## config.mk

```make
export PLATFORM = asap7
export DESIGN_NAME = systolic_seq_ctrl
export DESIGN_NICKNAME = d
export VERILOG_FILES = /design/src/rtl/systolic_seq_ctrl.sv
export SDC_FILE = /design/constraint.sdc
export NUM_CORES = 1
export LEC_CHECK = 0
export ABC_AREA = 1
export BUFFER_PORTS_ARGS = -buffer_cell BUFx2_ASAP7_75t_R
export CAP_MARGIN = 20
export CORE_MARGIN = 1.5
export CORE_UTILIZATION = 38
export CORNER = BC
export DETAILED_ROUTE_END_ITERATION = 16
export PLACE_DENSITY = 0.65
export SYNTH_ARGS = -nofsm -noshare
export SYNTH_HDL_FRONTEND = slang
export SYNTH_SLANG_ARGS = --single-unit
```

## constraint.sdc

```tcl
# times in ps, capacitances in fF
create_clock -name clk -period 548 [get_ports clk]
set_input_delay 109.6 -clock clk [delete_from_list [all_inputs] [get_ports clk]]
set_output_delay 109.6 -clock clk [all_outputs]
set_load 2 [all_outputs]
```

## src/rtl/systolic_seq_ctrl.sv

```systemverilog
// systolic_seq_ctrl: job sequencer for an NxN output-stationary systolic array.
// A job clears the accumulators, loads N weight rows (bottom row first),
// streams num_vec activation vectors with per-lane diagonal skew, then
// waits out the array drain and pulses done.
// Optional feature macro: SYSTOLIC_WREUSE_EN (adds reuse_w to skip the weight
// load when the array already holds weights from an earlier job).
module systolic_seq_ctrl #(
  parameter int N         = 4,
  parameter int DW        = 8,
  parameter int DRAIN_CYC = 12
) (
  input  logic                 clk,
  input  logic                 reset,
  input  logic                 start,
  input  logic [7:0]           num_vec,
`ifdef SYSTOLIC_WREUSE_EN
  input  logic                 reuse_w,
`endif
  output logic                 busy,
  output logic                 done,
  output logic                 array_clr,
  output logic                 w_rd_en,
  output logic [$clog2(N)-1:0] w_rd_addr,
  input  logic [N*DW-1:0]      w_rd_data,
  output logic                 d_rd_en,
  output logic [7:0]           d_rd_addr,
  input  logic [N*DW-1:0]      d_rd_data,
  output logic [N*DW-1:0]      weightin,
  output logic                 weight_load,
  output logic [N*DW-1:0]      datain
);

  localparam int AW = $clog2(N);
  // One counter serves WLOAD, STREAM and DRAIN; it must hold 0..254 and
  // 0..DRAIN_CYC-1.
  localparam int CW = ($clog2(DRAIN_CYC + 1) > 8) ? $clog2(DRAIN_CYC + 1) : 8;

  typedef enum logic [2:0] {
    S_IDLE,
    S_CLR,
    S_WLOAD,
    S_STREAM,
    S_DRAIN,
    S_DONE
  } state_e;

  state_e          state_q, state_d;
  logic [CW-1:0]   cnt_q, cnt_d;
  logic [7:0]      nv_q, nv_d;
  logic            reuse_q, reuse_d;
  logic            have_w_q, have_w_d;
  logic            reuse_req;

`ifdef SYSTOLIC_WREUSE_EN
  assign reuse_req = reuse_w;
`else
  assign reuse_req = 1'b0;
`endif

  // Control state registers
  always_ff @(posedge clk or negedge reset) begin
    if (!reset) begin
      state_q  <= S_IDLE;
      cnt_q    <= '0;
      nv_q     <= '0;
      reuse_q  <= 1'b0;
      have_w_q <= 1'b0;
    end else begin
      state_q  <= state_d;
      cnt_q    <= cnt_d;
      nv_q     <= nv_d;
      reuse_q  <= reuse_d;
      have_w_q <= have_w_d;
    end
  end

  // Next-state and memory-request decode
  always_comb begin
    state_d   = state_q;
    cnt_d     = cnt_q;
    nv_d      = nv_q;
    reuse_d   = reuse_q;
    have_w_d  = have_w_q;
    busy      = (state_q != S_IDLE);
    done      = 1'b0;
    array_clr = 1'b0;
    w_rd_en   = 1'b0;
    w_rd_addr = '0;
    d_rd_en   = 1'b0;
    d_rd_addr = '0;
    case (state_q)
      S_IDLE: begin
        if (start) begin
          nv_d    = num_vec;
          // Reuse is only honoured once a full weight load has completed.
          reuse_d = reuse_req & have_w_q;
          cnt_d   = '0;
          state_d = S_CLR;
        end
      end
      S_CLR: begin
        array_clr = 1'b1;
        cnt_d     = '0;
        if (reuse_q) begin
          state_d = (nv_q == 8'd0) ? S_DRAIN : S_STREAM;
        end else begin
          state_d = S_WLOAD;
        end
      end
      S_WLOAD: begin
        w_rd_en   = 1'b1;
        w_rd_addr = AW'(N - 1) - cnt_q[AW-1:0];
        if (cnt_q == CW'(N - 1)) begin
          cnt_d    = '0;
          have_w_d = 1'b1;
          state_d  = (nv_q == 8'd0) ? S_DRAIN : S_STREAM;
        end else begin
          cnt_d = cnt_q + 1'b1;
        end
      end
      S_STREAM: begin
        d_rd_en   = 1'b1;
        d_rd_addr = cnt_q[7:0];
        // Compare against count+1 so num_vec=255 ends at address 254
        // without the counter wrapping.
        if ((cnt_q + 1'b1) == CW'(nv_q)) begin
          cnt_d   = '0;
          state_d = S_DRAIN;
        end else begin
          cnt_d = cnt_q + 1'b1;
        end
      end
      S_DRAIN: begin
        if (cnt_q == CW'(DRAIN_CYC - 1)) begin
          cnt_d   = '0;
          state_d = S_DONE;
        end else begin
          cnt_d = cnt_q + 1'b1;
        end
      end
      S_DONE: begin
        done    = 1'b1;
        state_d = S_IDLE;
      end
      default: begin
        state_d = S_IDLE;
      end
    endcase
  end

  // Weight path: read data arrives one cycle after w_rd_en, then registered
  logic            w_vld_q;
  logic [N*DW-1:0] weightin_q;
  logic            weight_load_q;

  // Delay read enable and register the returned row (zero when not valid)
  always_ff @(posedge clk or negedge reset) begin
    if (!reset) begin
      w_vld_q       <= 1'b0;
      weight_load_q <= 1'b0;
      weightin_q    <= '0;
    end else begin
      w_vld_q       <= w_rd_en;
      weight_load_q <= w_vld_q;
      weightin_q    <= w_vld_q ? w_rd_data : '0;
    end
  end

  assign weightin    = weightin_q;
  assign weight_load = weight_load_q;

  // Activation path: gate unused slots to zero, then skew lane k by k cycles
  logic            d_vld_q;
  logic [N*DW-1:0] skew_in;

  // Track which cycles carry valid activation data
  always_ff @(posedge clk or negedge reset) begin
    if (!reset) begin
      d_vld_q <= 1'b0;
    end else begin
      d_vld_q <= d_rd_en;
    end
  end

  assign skew_in = d_vld_q ? d_rd_data : '0;

  genvar gi;
  generate
    for (gi = 0; gi < N; gi++) begin : g_lane
      logic [DW-1:0] lane_q;
      if (gi == 0) begin : g_direct
        // Lane 0 has no skew stages, only the output register
        always_ff @(posedge clk or negedge reset) begin
          if (!reset) begin
            lane_q <= '0;
          end else begin
            lane_q <= skew_in[0 +: DW];
          end
        end
      end else begin : g_skew
        logic [DW-1:0] sr_q [gi];
        // Shift every cycle regardless of state so zeros flush the chain
        always_ff @(posedge clk or negedge reset) begin
          if (!reset) begin
            for (int j = 0; j < gi; j++) begin
              sr_q[j] <= '0;
            end
            lane_q <= '0;
          end else begin
            sr_q[0] <= skew_in[gi*DW +: DW];
            for (int j = 1; j < gi; j++) begin
              sr_q[j] <= sr_q[j-1];
            end
            lane_q <= sr_q[gi-1];
          end
        end
      end
      assign datain[gi*DW +: DW] = lane_q;
    end
  endgenerate

endmodule

```

## asap7_excerpts/config.mk

```make
# From asap7/config.mk (excerpt)
# The design's config.mk overrides what is set with ?=.
export DONT_USE_CELLS          = *x1p*_ASAP7* *xp*_ASAP7*
export DONT_USE_CELLS          += SDF* ICG*
export PLACE_DENSITY ?= 0.60
export MIN_ROUTING_LAYER       ?= M2
export MIN_CLK_ROUTING_LAYER   ?= M4
export MAX_ROUTING_LAYER       ?= M7
```

## asap7_excerpts/tech.lef

```lef
# From asap7/lef/asap7_tech_1x_201209.lef (excerpt)
LAYER M2
  TYPE ROUTING ;
  DIRECTION HORIZONTAL ;
  WIDTH 0.018 ;
  PITCH 0.045 0.036 ;
END M2
LAYER M3
  TYPE ROUTING ;
  DIRECTION VERTICAL ;
  PITCH 0.036 ;
  WIDTH 0.018 ;
END M3
LAYER M4
  TYPE ROUTING ;
  DIRECTION HORIZONTAL ;
  PITCH 0.048 ;
  WIDTH 0.024 ;
END M4
LAYER M5
  TYPE ROUTING ;
  DIRECTION VERTICAL ;
  PITCH 0.048 ;
  WIDTH 0.024 ;
END M5
LAYER M6
  TYPE ROUTING ;
  DIRECTION HORIZONTAL ;
  PITCH 0.064 ;
  WIDTH 0.032 ;
END M6
LAYER M7
  TYPE ROUTING ;
  DIRECTION VERTICAL ;
  PITCH 0.064 ;
  WIDTH 0.032 ;
  TYPE ROUTING ;
  DIRECTION VERTICAL ;
END M7
# From asap7/lef/asap7sc7p5t_28_R_1x_220121a.lef (excerpt)
SITE asap7sc7p5t
  CLASS CORE ;
  SIZE 0.054 BY 0.270 ;
END asap7sc7p5t
```

## asap7_excerpts/setRC.tcl

```tcl
# From asap7/setRC.tcl (excerpt)
# Resistance in kohm and capacitance in fF, per um of wire. Final timing uses extracted values instead.
set_layer_rc -layer M2 -resistance 4.62311E-02 -capacitance 1.84542E-01
set_layer_rc -layer M3 -resistance 3.63251E-02 -capacitance 1.53955E-01
set_layer_rc -layer M4 -resistance 2.03083E-02 -capacitance 1.89434E-01
set_layer_rc -layer M5 -resistance 1.93005E-02 -capacitance 1.71593E-01
set_layer_rc -layer M6 -resistance 1.18619E-02 -capacitance 1.76146E-01
set_layer_rc -layer M7 -resistance 1.25311E-02 -capacitance 1.47030E-01
set_wire_rc -signal -resistance 3.23151E-02 -capacitance 1.73323E-01
set_wire_rc -clock -resistance 5.13971E-02 -capacitance 1.44549E-01
```

## asap7_excerpts/cells.lib

```liberty
/* Parts of the Liberty data used for synthesis and timing (excerpt, values as in the source). It
   holds, for a selection of cell families, the type with the most total area after synthesis of the
   first run. It also covers part of the worst setup path after layout of the first run. Delay
   tables are given for some arcs of that path, cut to the rows and columns near its slews and
   loads. The other tables are samples, cut to their first index points. All files have the units
   and conditions of the first. Other cells, attributes and tables are omitted. */
/* asap7/lib/NLDM/asap7sc7p5t_INVBUF_RVT_FF_nldm_220122.lib.gz */
library (asap7sc7p5t_INVBUF_RVT_FF_nldm_211120) {
  delay_model : table_lookup;
  capacitive_load_unit (1,ff);
  leakage_power_unit : "1pW";
  time_unit : "1ps";
  voltage_unit : "1V";
  nom_temperature : 0;
  nom_voltage : 0.77;
  operating_conditions (PVT_0P77V_0C) {
    process : 1;
    temperature : 0;
    voltage : 0.77;
  }
  lu_table_template (delay_template_7x7_x1) {
    variable_1 : input_net_transition;
    variable_2 : total_output_net_capacitance;
  }
  power_lut_template (power_template_7x7_x1) {
    variable_1 : input_transition_time;
    variable_2 : total_output_net_capacitance;
  }
  cell (BUFx2_ASAP7_75t_R) {
    area : 0.0729;
    pin (Y) {
      direction : output;
      function : "A";
      timing () {
        related_pin : "A";
        timing_sense : positive_unate;
        timing_type : combinational;
        cell_rise (delay_template_7x7_x1) {
          index_1 ("10, 20, 40");
          index_2 ("1.44, 2.88, 5.76");
          values ( \
            "14.375, 16.6819, 20.7855", \
            "17.1077, 19.4002, 23.4934", \
            "20.8177, 23.184, 27.2907" \
          );
        }
      }
    }
    pin (A) {
      direction : input;
      capacitance : 0.577042;
      rise_capacitance : 0.577042;
      fall_capacitance : 0.576706;
    }
  }
  cell (INVx1_ASAP7_75t_R) {
    area : 0.04374;
    leakage_power () {
      value : 32.6162;
    }
    pin (Y) {
      direction : output;
      function : "!A";
      internal_power () {
        related_pin : "A";
        rise_power (power_template_7x7_x1) {
          index_1 ("5, 10");
          index_2 ("0.72, 1.44, 2.88");
          values ( \
            "0.156114, 0.160783, 0.164614", \
            "0.150311, 0.153121, 0.155965" \
          );
        }
      }
    }
    pin (A) {
      direction : input;
      capacitance : 0.683716;
      rise_capacitance : 0.683678;
      fall_capacitance : 0.683716;
    }
  }
}
/* asap7/lib/NLDM/asap7sc7p5t_SIMPLE_RVT_FF_nldm_211120.lib.gz */
library (asap7sc7p5t_SIMPLE_RVT_FF_nldm_250407) {
  lu_table_template (delay_template_7x7) {
    variable_1 : input_net_transition;
    variable_2 : total_output_net_capacitance;
  }
  cell (AND2x2_ASAP7_75t_R) {
    area : 0.08748;
    cell_leakage_power : 91.3895;
    leakage_power () {
      value : 91.3895;
    }
    pin (Y) {
      direction : output;
      function : "(A * B)";
    }
    pin (A) {
      direction : input;
      capacitance : 0.565527;
      rise_capacitance : 0.565527;
      fall_capacitance : 0.554236;
    }
    pin (B) {
      direction : input;
      capacitance : 0.577011;
      rise_capacitance : 0.576139;
      fall_capacitance : 0.577011;
    }
  }
  cell (AND3x1_ASAP7_75t_R) {
    area : 0.08748;
    pin (Y) {
      direction : output;
      function : "(A * B * C)";
      timing () {
        related_pin : "B";
        timing_sense : positive_unate;
        timing_type : combinational;
        cell_rise (delay_template_7x7) {
          index_1 ("40, 80");
          index_2 ("1.44, 2.88, 5.76");
          values ( \
            "24.9614, 29.5257, 37.6974", \
            "28.9676, 33.5729, 41.7565" \
          );
        }
      }
    }
    pin (A) {
      direction : input;
      capacitance : 0.653322;
      rise_capacitance : 0.652422;
      fall_capacitance : 0.653322;
    }
    pin (B) {
      direction : input;
      capacitance : 0.612447;
      rise_capacitance : 0.612447;
      fall_capacitance : 0.601276;
    }
    pin (C) {
      direction : input;
      capacitance : 0.645417;
      rise_capacitance : 0.645417;
      fall_capacitance : 0.633478;
    }
  }
  cell (NOR2x1_ASAP7_75t_R) {
    area : 0.08748;
    cell_leakage_power : 45.8729;
    leakage_power () {
      value : 45.8729;
    }
    pin (Y) {
      direction : output;
      function : "(!A * !B)";
      timing () {
        related_pin : "B";
        timing_sense : negative_unate;
        timing_type : combinational;
        cell_rise (delay_template_7x7) {
          index_1 ("20, 40");
          index_2 ("0.72, 1.44, 2.88");
          values ( \
            "9.11875, 11.9025, 16.3684", \
            "11.4874, 15.1058, 20.9371" \
          );
        }
      }
    }
    pin (A) {
      direction : input;
      capacitance : 1.08944;
      rise_capacitance : 1.05275;
      fall_capacitance : 1.08944;
    }
    pin (B) {
      direction : input;
      capacitance : 1.10419;
      rise_capacitance : 1.10419;
      fall_capacitance : 1.10223;
    }
  }
}
/* asap7/lib/NLDM/asap7sc7p5t_SEQ_RVT_FF_nldm_220123.lib */
library (asap7sc7p5t_SEQ_RVT_FF_nldm_220123) {
  lu_table_template (delay_template_7x7) {
    variable_1 : input_net_transition;
    variable_2 : total_output_net_capacitance;
  }
  power_lut_template (passive_power_template_7x1) {
    variable_1 : input_transition_time;
  }
  cell (DFFASRHQNx1_ASAP7_75t_R) {
    area : 0.37908;
    leakage_power () {
      value : 190.671;
    }
    pin (QN) {
      direction : output;
      function : "IQN";
      timing () {
        related_pin : "CLK";
        timing_sense : non_unate;
        timing_type : rising_edge;
        cell_fall (delay_template_7x7) {
          index_1 ("10, 20, 40");
          index_2 ("2.88, 5.76");
          values ( \
            "48.2945, 57.9249", \
            "51.0991, 60.73", \
            "55.2367, 64.8754" \
          );
        }
      }
    }
    pin (CLK) {
      direction : input;
      capacitance : 0.503152;
      rise_capacitance : 0.503152;
      fall_capacitance : 0.502958;
      internal_power () {
        when : "(!D * !RESETN * !SETN * !QN)";
        rise_power (passive_power_template_7x1) {
          index_1 ("5, 10, 20");
          values ( \
            "0.3345, 0.32966, 0.324972" \
          );
        }
      }
    }
    pin (D) {
      direction : input;
      capacitance : 0.623429;
      rise_capacitance : 0.623429;
      fall_capacitance : 0.620511;
    }
    pin (RESETN) {
      direction : input;
      capacitance : 0.802909;
      rise_capacitance : 0.802909;
      fall_capacitance : 0.800303;
    }
    pin (SETN) {
      direction : input;
      capacitance : 1.16446;
      rise_capacitance : 1.16211;
      fall_capacitance : 1.16446;
    }
    ff (IQN,IQNN) {
      clear : "!SETN";
      clocked_on : "CLK";
      next_state : "!D";
      preset : "!RESETN";
    }
  }
}
```

======== The excerpt's cells in the synthesized netlist of the first run ========
cells by type
  cell                           count  area of all instances (µm²)
  DFFASRHQNx1                    134    50.797
  INVx1                          175    7.654
  NOR2x1                         41     3.587
  AND2x2                         35     3.062
  AND3x1                         22     1.925
  BUFx2                          12     0.875
  types not in the excerpt (24)  92     11.197
  total                          511    79.096

======== Worst setup path after layout of the first run, arc by arc ========
Extracted parasitics: loads include the wires, and delays are computed at the effective capacitance, not at the whole load.
start of the path
  path type ............................... flip-flop to output port
  clock arrival at the launching flip-flop .. 63.1 ps
arc by arc
  cell         arc        edge in and out  input wire delay (ps)  input slew (ps)  load capacitance (fF)  arc delay (ps)
  DFFASRHQNx1  CLK -> QN  rise -> fall     0.0                    11.6             5.09                   55.8
  INVx1        A -> Y     fall -> rise     0.6                    39.6             6.36                   31.8
  AND3x1       B -> Y     rise -> rise     0.3                    45.5             5.23                   36.2
  INVx1        A -> Y     rise -> fall     0.6                    37.2             3.06                   18.4
  NOR2x1       B -> Y     fall -> rise     0.5                    23.9             0.82                   10.0
  BUFx2        A -> Y     rise -> rise     0.1                    16.8             2.21                   17.4
end of the path
  data arrival time ....................... 234.8 ps
  required time ........................... 438.4 ps
  setup slack ............................. 203.6 ps

==> reports/qor.csv, run 1 <==
stage,metric,value,unit
placed_design,dpl ws,262.3,ps
die,core area,201.7,um^2
critical_path,Setup crit start kind,flop,
synth,synthesized flop and latch total,134,
layout,n_diodes,0,
status,status,finished clean,
clocking,Post-CTS Setup Repair Bufs,0,
synth,Simple-Gate Fraction of Synth Area,0.1677,
worst_hold_path,worst hold path type,reg2reg,
critical_path,CP Capture Type,output pin,
timing,Layout Skew,5.975,ps
clocking,H-Tree Depth,4,
route,Routed Antenna Nets,0,
timing,final critical-path required period,344.4,ps
layout,Area Growth Syn to Fin,30.73,%
layout,"most common cell after layout, fill and taps aside",INVx1,
clocking,Clock Tree Root,BUFx4,
critical_path,WP data arrival,235,ps
synth,Gate Count Post-Synth,511,
synth,Synth async-reset ratio,1.000,
synth,post-synthesis sequential area ratio,0.6422,
synth,xor/xnor share of the synthesized area,0.01069,
critical_path,worst path required time,438,ps
clocking,Clock Sinks,134,
die,Initial Util,0.3922,
layout,Fillers,1058,
layout,Layout Nets,878,
route,Vias,4791,
clocking,CTS tree,done,
grt,vias in the first global route,4637,
synth,Compound-Gate Fraction of Synth Area,0.05880,
grt,GRT overflow,0,
route,vias per cell,5.219,
flow_run,max cap viols,0,
clocking,CTS Hold Buffers Added,0,
route,post-DR wirelength/cell,1.517,um
timing,Sum Neg Setup Slack,0,ps
synth,most used flip-flop cell after synthesis,DFFASRHQNx1,
clocking,post-cts repair resize count,0,
placed_design,Detailed Place HPWL,1.112,mm
timing,Final Max Tran Viols,0,
layout,Finished Cell Area,103.4,um^2
timing,period utilization,0.6286,
placed_design,Placement Cell Area,98.05,um^2
route,WL final,1.393,mm
synth,Adder-Cell Fraction of Synth Area,0,
timing,Max-slew headroom,0.5244,
timing,RSZ-0062 raised after global routing,no,
clocking,clock buffer depth,2,
route,# DRC,0,
timing,Worst-Margin Slew,152.2,ps
grt,largest net degree at the start of global routing,57,
timing,Hold Fails Final Rpt,0,
grt,GRT Resource Usage Total,0.05791,
die,# rows,52,
layout,share of layout cells above drive strength 1,0.2912,
placed_design,gpl congestion,0.5294,
route,DRT iter0 DRCs,93,
die,total die area,303.7,um^2
synth,Post-Syn Area,79.10,um^2
die,die height,17.43,um
layout,most frequent cells in the layout,"INVx1, BUFx2, DFFASRHQNx1, TIEHIx1, NOR2x1",
power,pwr dens,11780,nW/um^2
critical_path,Max Fanout on Critical Path,8,
power,Lkg Pwr,42.20,nW
route,drt first pass iters,4,
power,Peak supply drop,0.002907,V
synth,YS warnings,1,
placed_design,IO buf count,154,
timing,count of final setup violators,0,
clocking,Clock Latency Late Sink,63,ps
synth,Avg Synthesized Cell Area,0.1548,um^2
grt,first-pass GRT wire length,2.215,mm
timing,Max Clk Rate,2.903,GHz
synth,Cell variety after synth,30,
clocking,clock-pin slew on the worst setup and hold paths,12,ps
clocking,CTS Buf Count,17,
timing,Final WS setup,203.6,ps
synth,largest family of logic cells by synthesized area,simple AND/OR/NAND/NOR gates,
die,Die X-Extent,17.43,um
critical_path,critical path class,reg2out,
die,# IOs,155,
per-layer routing:
layer	wire [um]	global-route usage	vias up
M1	-	-	1886
M2	459	0.1066	2522
M3	659	0.1093	254
M4	102	0.02640	127
M5	171	0.04582	2
M6	0	0	0
M7	0	0	-
registers in the layout, indices dropped and copies added (netlist names):
| signal | flops |
|---|---|
| weightin | 32 |
| g_lane.g_skew.sr_q | 48 |
| state_q | 3 |
| nv_q | 8 |
| cnt_q | 8 |
| g_lane.lane_q | 32 |
| d_vld_q | 1 |
| weight_load | 1 |
| w_vld_q | 1 |
stage by stage:
stage          power, mW  instances  utilization  hold slack (ps)
2_1_floorplan     0.7686        644            -            30.83
4_1_cts            1.229        918       0.5127            27.86
3_5_place_dp      0.8570        888       0.4862            31.05
5_1_grt            1.264        918       0.5127            28.42
3_3_place_gp      0.8535        887       0.4846            30.85
6_report           1.218        918       0.5127            27.53
report_power, final:
| part | internal [mW] | total [mW] | switching, mW |
|---|---|---|---|
| clock | 0.221 | 0.372 | 0.151 |
| combinational | 0.163 | 0.401 | 0.238 |
| sequential | 0.401 | 0.445 | 0.0433 |
| total | 0.786 | 1.22 | 0.432 |
Yosys cell counts, types with 2 or more instances:
library cell	count	area, um^2
OAI22x1	8	1.166
DFFASRHQNx1	134	50.80
INVx3	2	0.1458
NOR3x1	2	0.3208
OAI21x1	10	1.166
AO21x1	12	1.050
AND2x2	35	3.062
BUFx3	2	0.1750
XOR2x1	3	0.5249
INVx1	175	7.655
NOR2x2	5	0.7290
AOI21x1	6	0.6998
NAND3x1	11	1.764
BUFx12f	2	0.5249
AND3x1	22	1.925
NAND2x1	16	1.400
NOR2x1	41	3.587
OA21x2	2	0.2041
BUFx2	12	0.8748
layout make-up:
class	count	area, um^2	area share
clock inverters	9	1.210	0.01170
well taps	104	3.033	0.02933
inverters	177	7.800	0.07544
flip-flops and latches	134	50.80	0.4913
multi-input cells	182	18.76	0.1815
clock buffers	21	4.141	0.04005
tie cells	134	5.861	0.05668
repair buffers	157	11.80	0.1141
worst max-delay path, stage by stage (launching register included):
cell and delay (ps):
DFFASRHQNx1 56, INVx1 32, AND3x1 36, INVx1 18, NOR2x1 10, BUFx2 17
final timing paths:
| path | cells past startpoint | slack [ps] | startpoint | endpoint |
|---|---|---|---|---|
| worst max-delay path | 5 | 204 | state_q[0]$_DFFE_PN0P_ | d_rd_addr[0] |
| max in group asynchronous | 2 | 407 | reset | cnt_q[6]$_DFFE_PN0P_ |
| worst max register to register | 10 | 259 | cnt_q[0]$_DFFE_PN0P_ | state_q[1]$_DFFE_PN0P_ |
| worst min-delay path | 1 | 28 | g_lane[3].g_skew.sr_q[15]$_DFF_PN0_ | g_lane[3].g_skew.sr_q[7]$_DFF_PN0_ |
| min in group asynchronous | 1 | 57 | reset | g_lane[1].lane_q[5]$_DFF_PN0_ |
| worst min register to register | 1 | 28 | g_lane[3].g_skew.sr_q[15]$_DFF_PN0_ | g_lane[3].g_skew.sr_q[7]$_DFF_PN0_ |
logic make-up (layout without fill, tap and decap cells):
| logic type | Yosys count | after routing |
|---|---|---|
| simple gates | 136 | 136 |
| buf+inv | 194 | 364 |
| compound gates | 41 | 41 |
| flops | 134 | 134 |
| other cells | 1 | 134 |
| xor+xnor | 5 | 5 |
Note: power is estimated with default switching activity, not from simulation.
==> run 2, diff against run 1 <==
Clock period 548 ps to 330 ps, I/O delays scaled along.
==> run 2 against run 1 <==
Net effect:
- sequential share of layout area fell by 0.15 points
- clock power is 72% higher
- largest cell class unchanged
- largest power group unchanged
- critical endpoint unchanged
- worst hold slack got worse by 19 ps
==> reports/qor.csv, run 2 (synthesis gave the netlist of run 1 again) <==
stage,metric,value,unit,change
die,die height,17.43,um,unchanged
clocking,Clock Tree Root,BUFx4,,
clocking,H-Tree Depth,4,,unchanged
timing,count of final setup violators,0,,unchanged
power,Pint,1.317,mW,+68%
layout,max FFs per register,48,,unchanged
critical_path,CP Capture Type,output pin,,
clocking,CTS Hold Buffers Added,0,,unchanged
critical_path,R2R Setup Slk,65,ps,-193 ps
clocking,Post-CTS Setup Repair Bufs,0,,unchanged
placed_design,Placement Cell Area,98.08,um^2,about the same
route,post-DR wirelength/cell,1.546,um,+1.9%
route,vias per cell,5.183,,-0.69%
die,total die area,303.7,um^2,unchanged
clocking,CTS tree,done,,
status,status,finished clean,,
critical_path,worst path required time,264,ps,-174 ps
power,combinational fraction of design power,0.332,,+0.003
placed_design,gpl congestion,0.5284,,-0.19%
layout,Area Growth Syn to Fin,31.13,%,
route,drt first pass iters,4,,unchanged
route,Vias,4784,,-0.15%
layout,largest register by flop count,g_lane.g_skew.sr_q,,
critical_path,Setup crit start kind,flop,,
critical_path,Max Fanout on Critical Path,8,,unchanged
grt,GRT Resource Usage Total,0.05944,,+0.001521
critical_path,Worst Setup SP,state_q[0]$_DFFE_PN0P_,,
clocking,clock-pin slew on the worst setup and hold paths,12,ps,about the same
timing,RSZ-0062 raised after global routing,no,,
layout,Layout Nets,881,,+0.34%
critical_path,most frequent CP cell,INVx1,,
layout,most frequent cells in the layout,"INVx1, BUFx2, DFFASRHQNx1, TIEHIx1, NOR2x1",,
flow_run,max cap viols,0,,unchanged
layout,n_diodes,0,,unchanged
route,# DRC,0,,unchanged
die,Die X-Extent,17.43,um,unchanged
clocking,post-cts repair resize count,0,,unchanged
critical_path,WP data arrival,237,ps,+2 ps
critical_path,CP Cell Sequence,INVx1 -> AND3x1 -> INVx1 -> NOR2x1 -> BUFx2,,
layout,Fillers,1050,,-0.76%
timing,Max-slew headroom,0.4043,,-0.1200
die,# rows,52,,unchanged
critical_path,crit path capture,d_rd_addr[0],,
die,# IOs,155,,unchanged
worst_hold_path,worst hold path type,in2async,,
timing,Sum Neg Setup Slack,0,ps,unchanged
route,DRT iter0 DRCs,84,,-9.7%
die,core area,201.7,um^2,unchanged
power,Switch Pwr,0.7340,mW,+70%
timing,Layout Skew,3.922,ps,-2.054 ps
critical_path,reg2reg path depth,10,,unchanged
critical_path,critical path depth,5,,unchanged
grt,first-pass GRT wire length,2.266,mm,+2.3%
timing,Max Clk Rate,3.297,GHz,
timing,Worst-Margin Slew,190.6,ps,+38.41 ps
route,WL final,1.427,mm,+2.4%
clocking,clock buffer depth,2,,unchanged
clocking,Clock Latency Late Sink,62,ps,about the same
grt,largest net degree at the start of global routing,58,,+1.8%
power,Peak supply drop,0.005837,V,+100%
timing,Hold Fails Final Rpt,0,,unchanged
critical_path,"Slowest-stage cell, CP",DFFASRHQNx1,,
clocking,CTS Buf Count,17,,unchanged
placed_design,Detailed Place HPWL,1.137,mm,+2.3%
power,sw frac,0.3579,,+0.003165
layout,Finished Cell Area,103.7,um^2,+0.31%
clocking,Clock Sinks,134,,unchanged
placed_design,IO buf count,154,,unchanged
power,Lkg Pwr,42.50,nW,+0.70%
critical_path,critical path class,reg2out,,
timing,Final Max Tran Viols,0,,unchanged
layout,"most common cell after layout, fill and taps aside",INVx1,,
grt,GRT overflow,0,,unchanged
power,pwr dens,19770,nW/um^2,+68%
layout,share of layout cells above drive strength 1,0.2955,,+0.004328
critical_path,Worst path max stage delay,57,ps,about the same
layout,final non-filler cell total,923,,+0.54%
die,Initial Util,0.3922,,unchanged
timing,Fin Hold WS,9.022,ps,-18.51 ps
timing,final critical-path required period,303.3,ps,
power,sequential share of power,0.356,,-0.009
power,Tot Pwr,2.051,mW,+68%
critical_path,reg-to-reg startpoint,cnt_q[2]$_DFFE_PN0P_,,
critical_path,top cell family by delay on the critical path,buffers and inverters,,
critical_path,reg2reg end,state_q[1]$_DFFE_PN0P_,,
power,Clock power frac,0.312,,+0.006
route,Routed Antenna Nets,0,,unchanged
grt,vias in the first global route,4782,,+3.1%
critical_path,"Buf+Inv Stages, Crit Path",3,,unchanged
placed_design,Cells after DPL,891,,+0.34%
timing,period utilization,0.9192,,
## run 2: cell count changes in the layout (fill, tap and decap cells not counted), sizes merged
cell and delta:
INV +2, BUF +3
## run 2: how the worst min path moves through the flow
stage	cells past startpoint	slack [ps]	from	end
after global placement	1	31	g_lane[2].g_skew.sr_q[1]$_DFF_PN0_	g_lane[2].lane_q[1]$_DFF_PN0_
after detailed placement	1	31	g_lane[2].g_skew.sr_q[13]$_DFF_PN0_	g_lane[2].g_skew.sr_q[5]$_DFF_PN0_
after global routing	3	10	d_rd_data[15]	g_lane[1].g_skew.sr_q[7]$_DFF_PN0_
after floorplan	1	31	g_lane[1].g_skew.sr_q[0]$_DFF_PN0_	g_lane[1].lane_q[0]$_DFF_PN0_
final	1	9	reset	g_lane[1].lane_q[7]$_DFF_PN0_
after CTS	3	11	d_rd_data[15]	g_lane[1].g_skew.sr_q[7]$_DFF_PN0_
## run 2: through the flow
| stage | utilization | setup WS (ps) |
|---|---|---|
| after global placement | 0.4863 | 72.77 |
| after detailed placement | 0.4863 | 70.34 |
| after CTS | 0.5143 | 25.49 |
| final | 0.5143 | 26.67 |
| after global routing | 0.5143 | 14.42 |
| after floorplan | - | 87.26 |
## run 2: cell type report
cell class	count	area, um^2	area share
tap	104	3.033	0.02924
clock inverter	11	1.458	0.01406
timing repair buffer	160	11.82	0.1140
tie	134	5.861	0.05651
multi-input combinational	182	18.76	0.1809
clock buffer	21	4.184	0.04034
sequential	134	50.80	0.4897
inverter	177	7.800	0.07520
## run 2: routing by layer
metal  global-route usage  routed length (um)  part of all wire
M6                      0                   0                 0
M2                 0.1074                 453              0.32
M4                0.02691                 124             0.087
M7                      0                   0                 0
M3                 0.1179                 697              0.49
M5                0.04171                 151              0.11
## run 2: worst register-to-register path, stage by stage (launching register included)
cell,delay [ps]
DFFASRHQNx1,61
NOR2x1,22
NAND2x2,27
NOR2x2,17
NAND2x1,17
NAND3x1,14
AOI22x1,16
NAND3x1,9
AOI21x1,39
AOI21x1,18
NOR2x2,9
## run 2: power groups by stage
stage / Clock, mW / Sequential (mW) / Combinational, mW
after floorplan: 0 / 0.733 / 0.544
after global placement: 0 / 0.738 / 0.685
after detailed placement: 0 / 0.741 / 0.689
after CTS: 0.649 / 0.731 / 0.689
after global routing: 0.671 / 0.736 / 0.721
final: 0.641 / 0.730 / 0.681
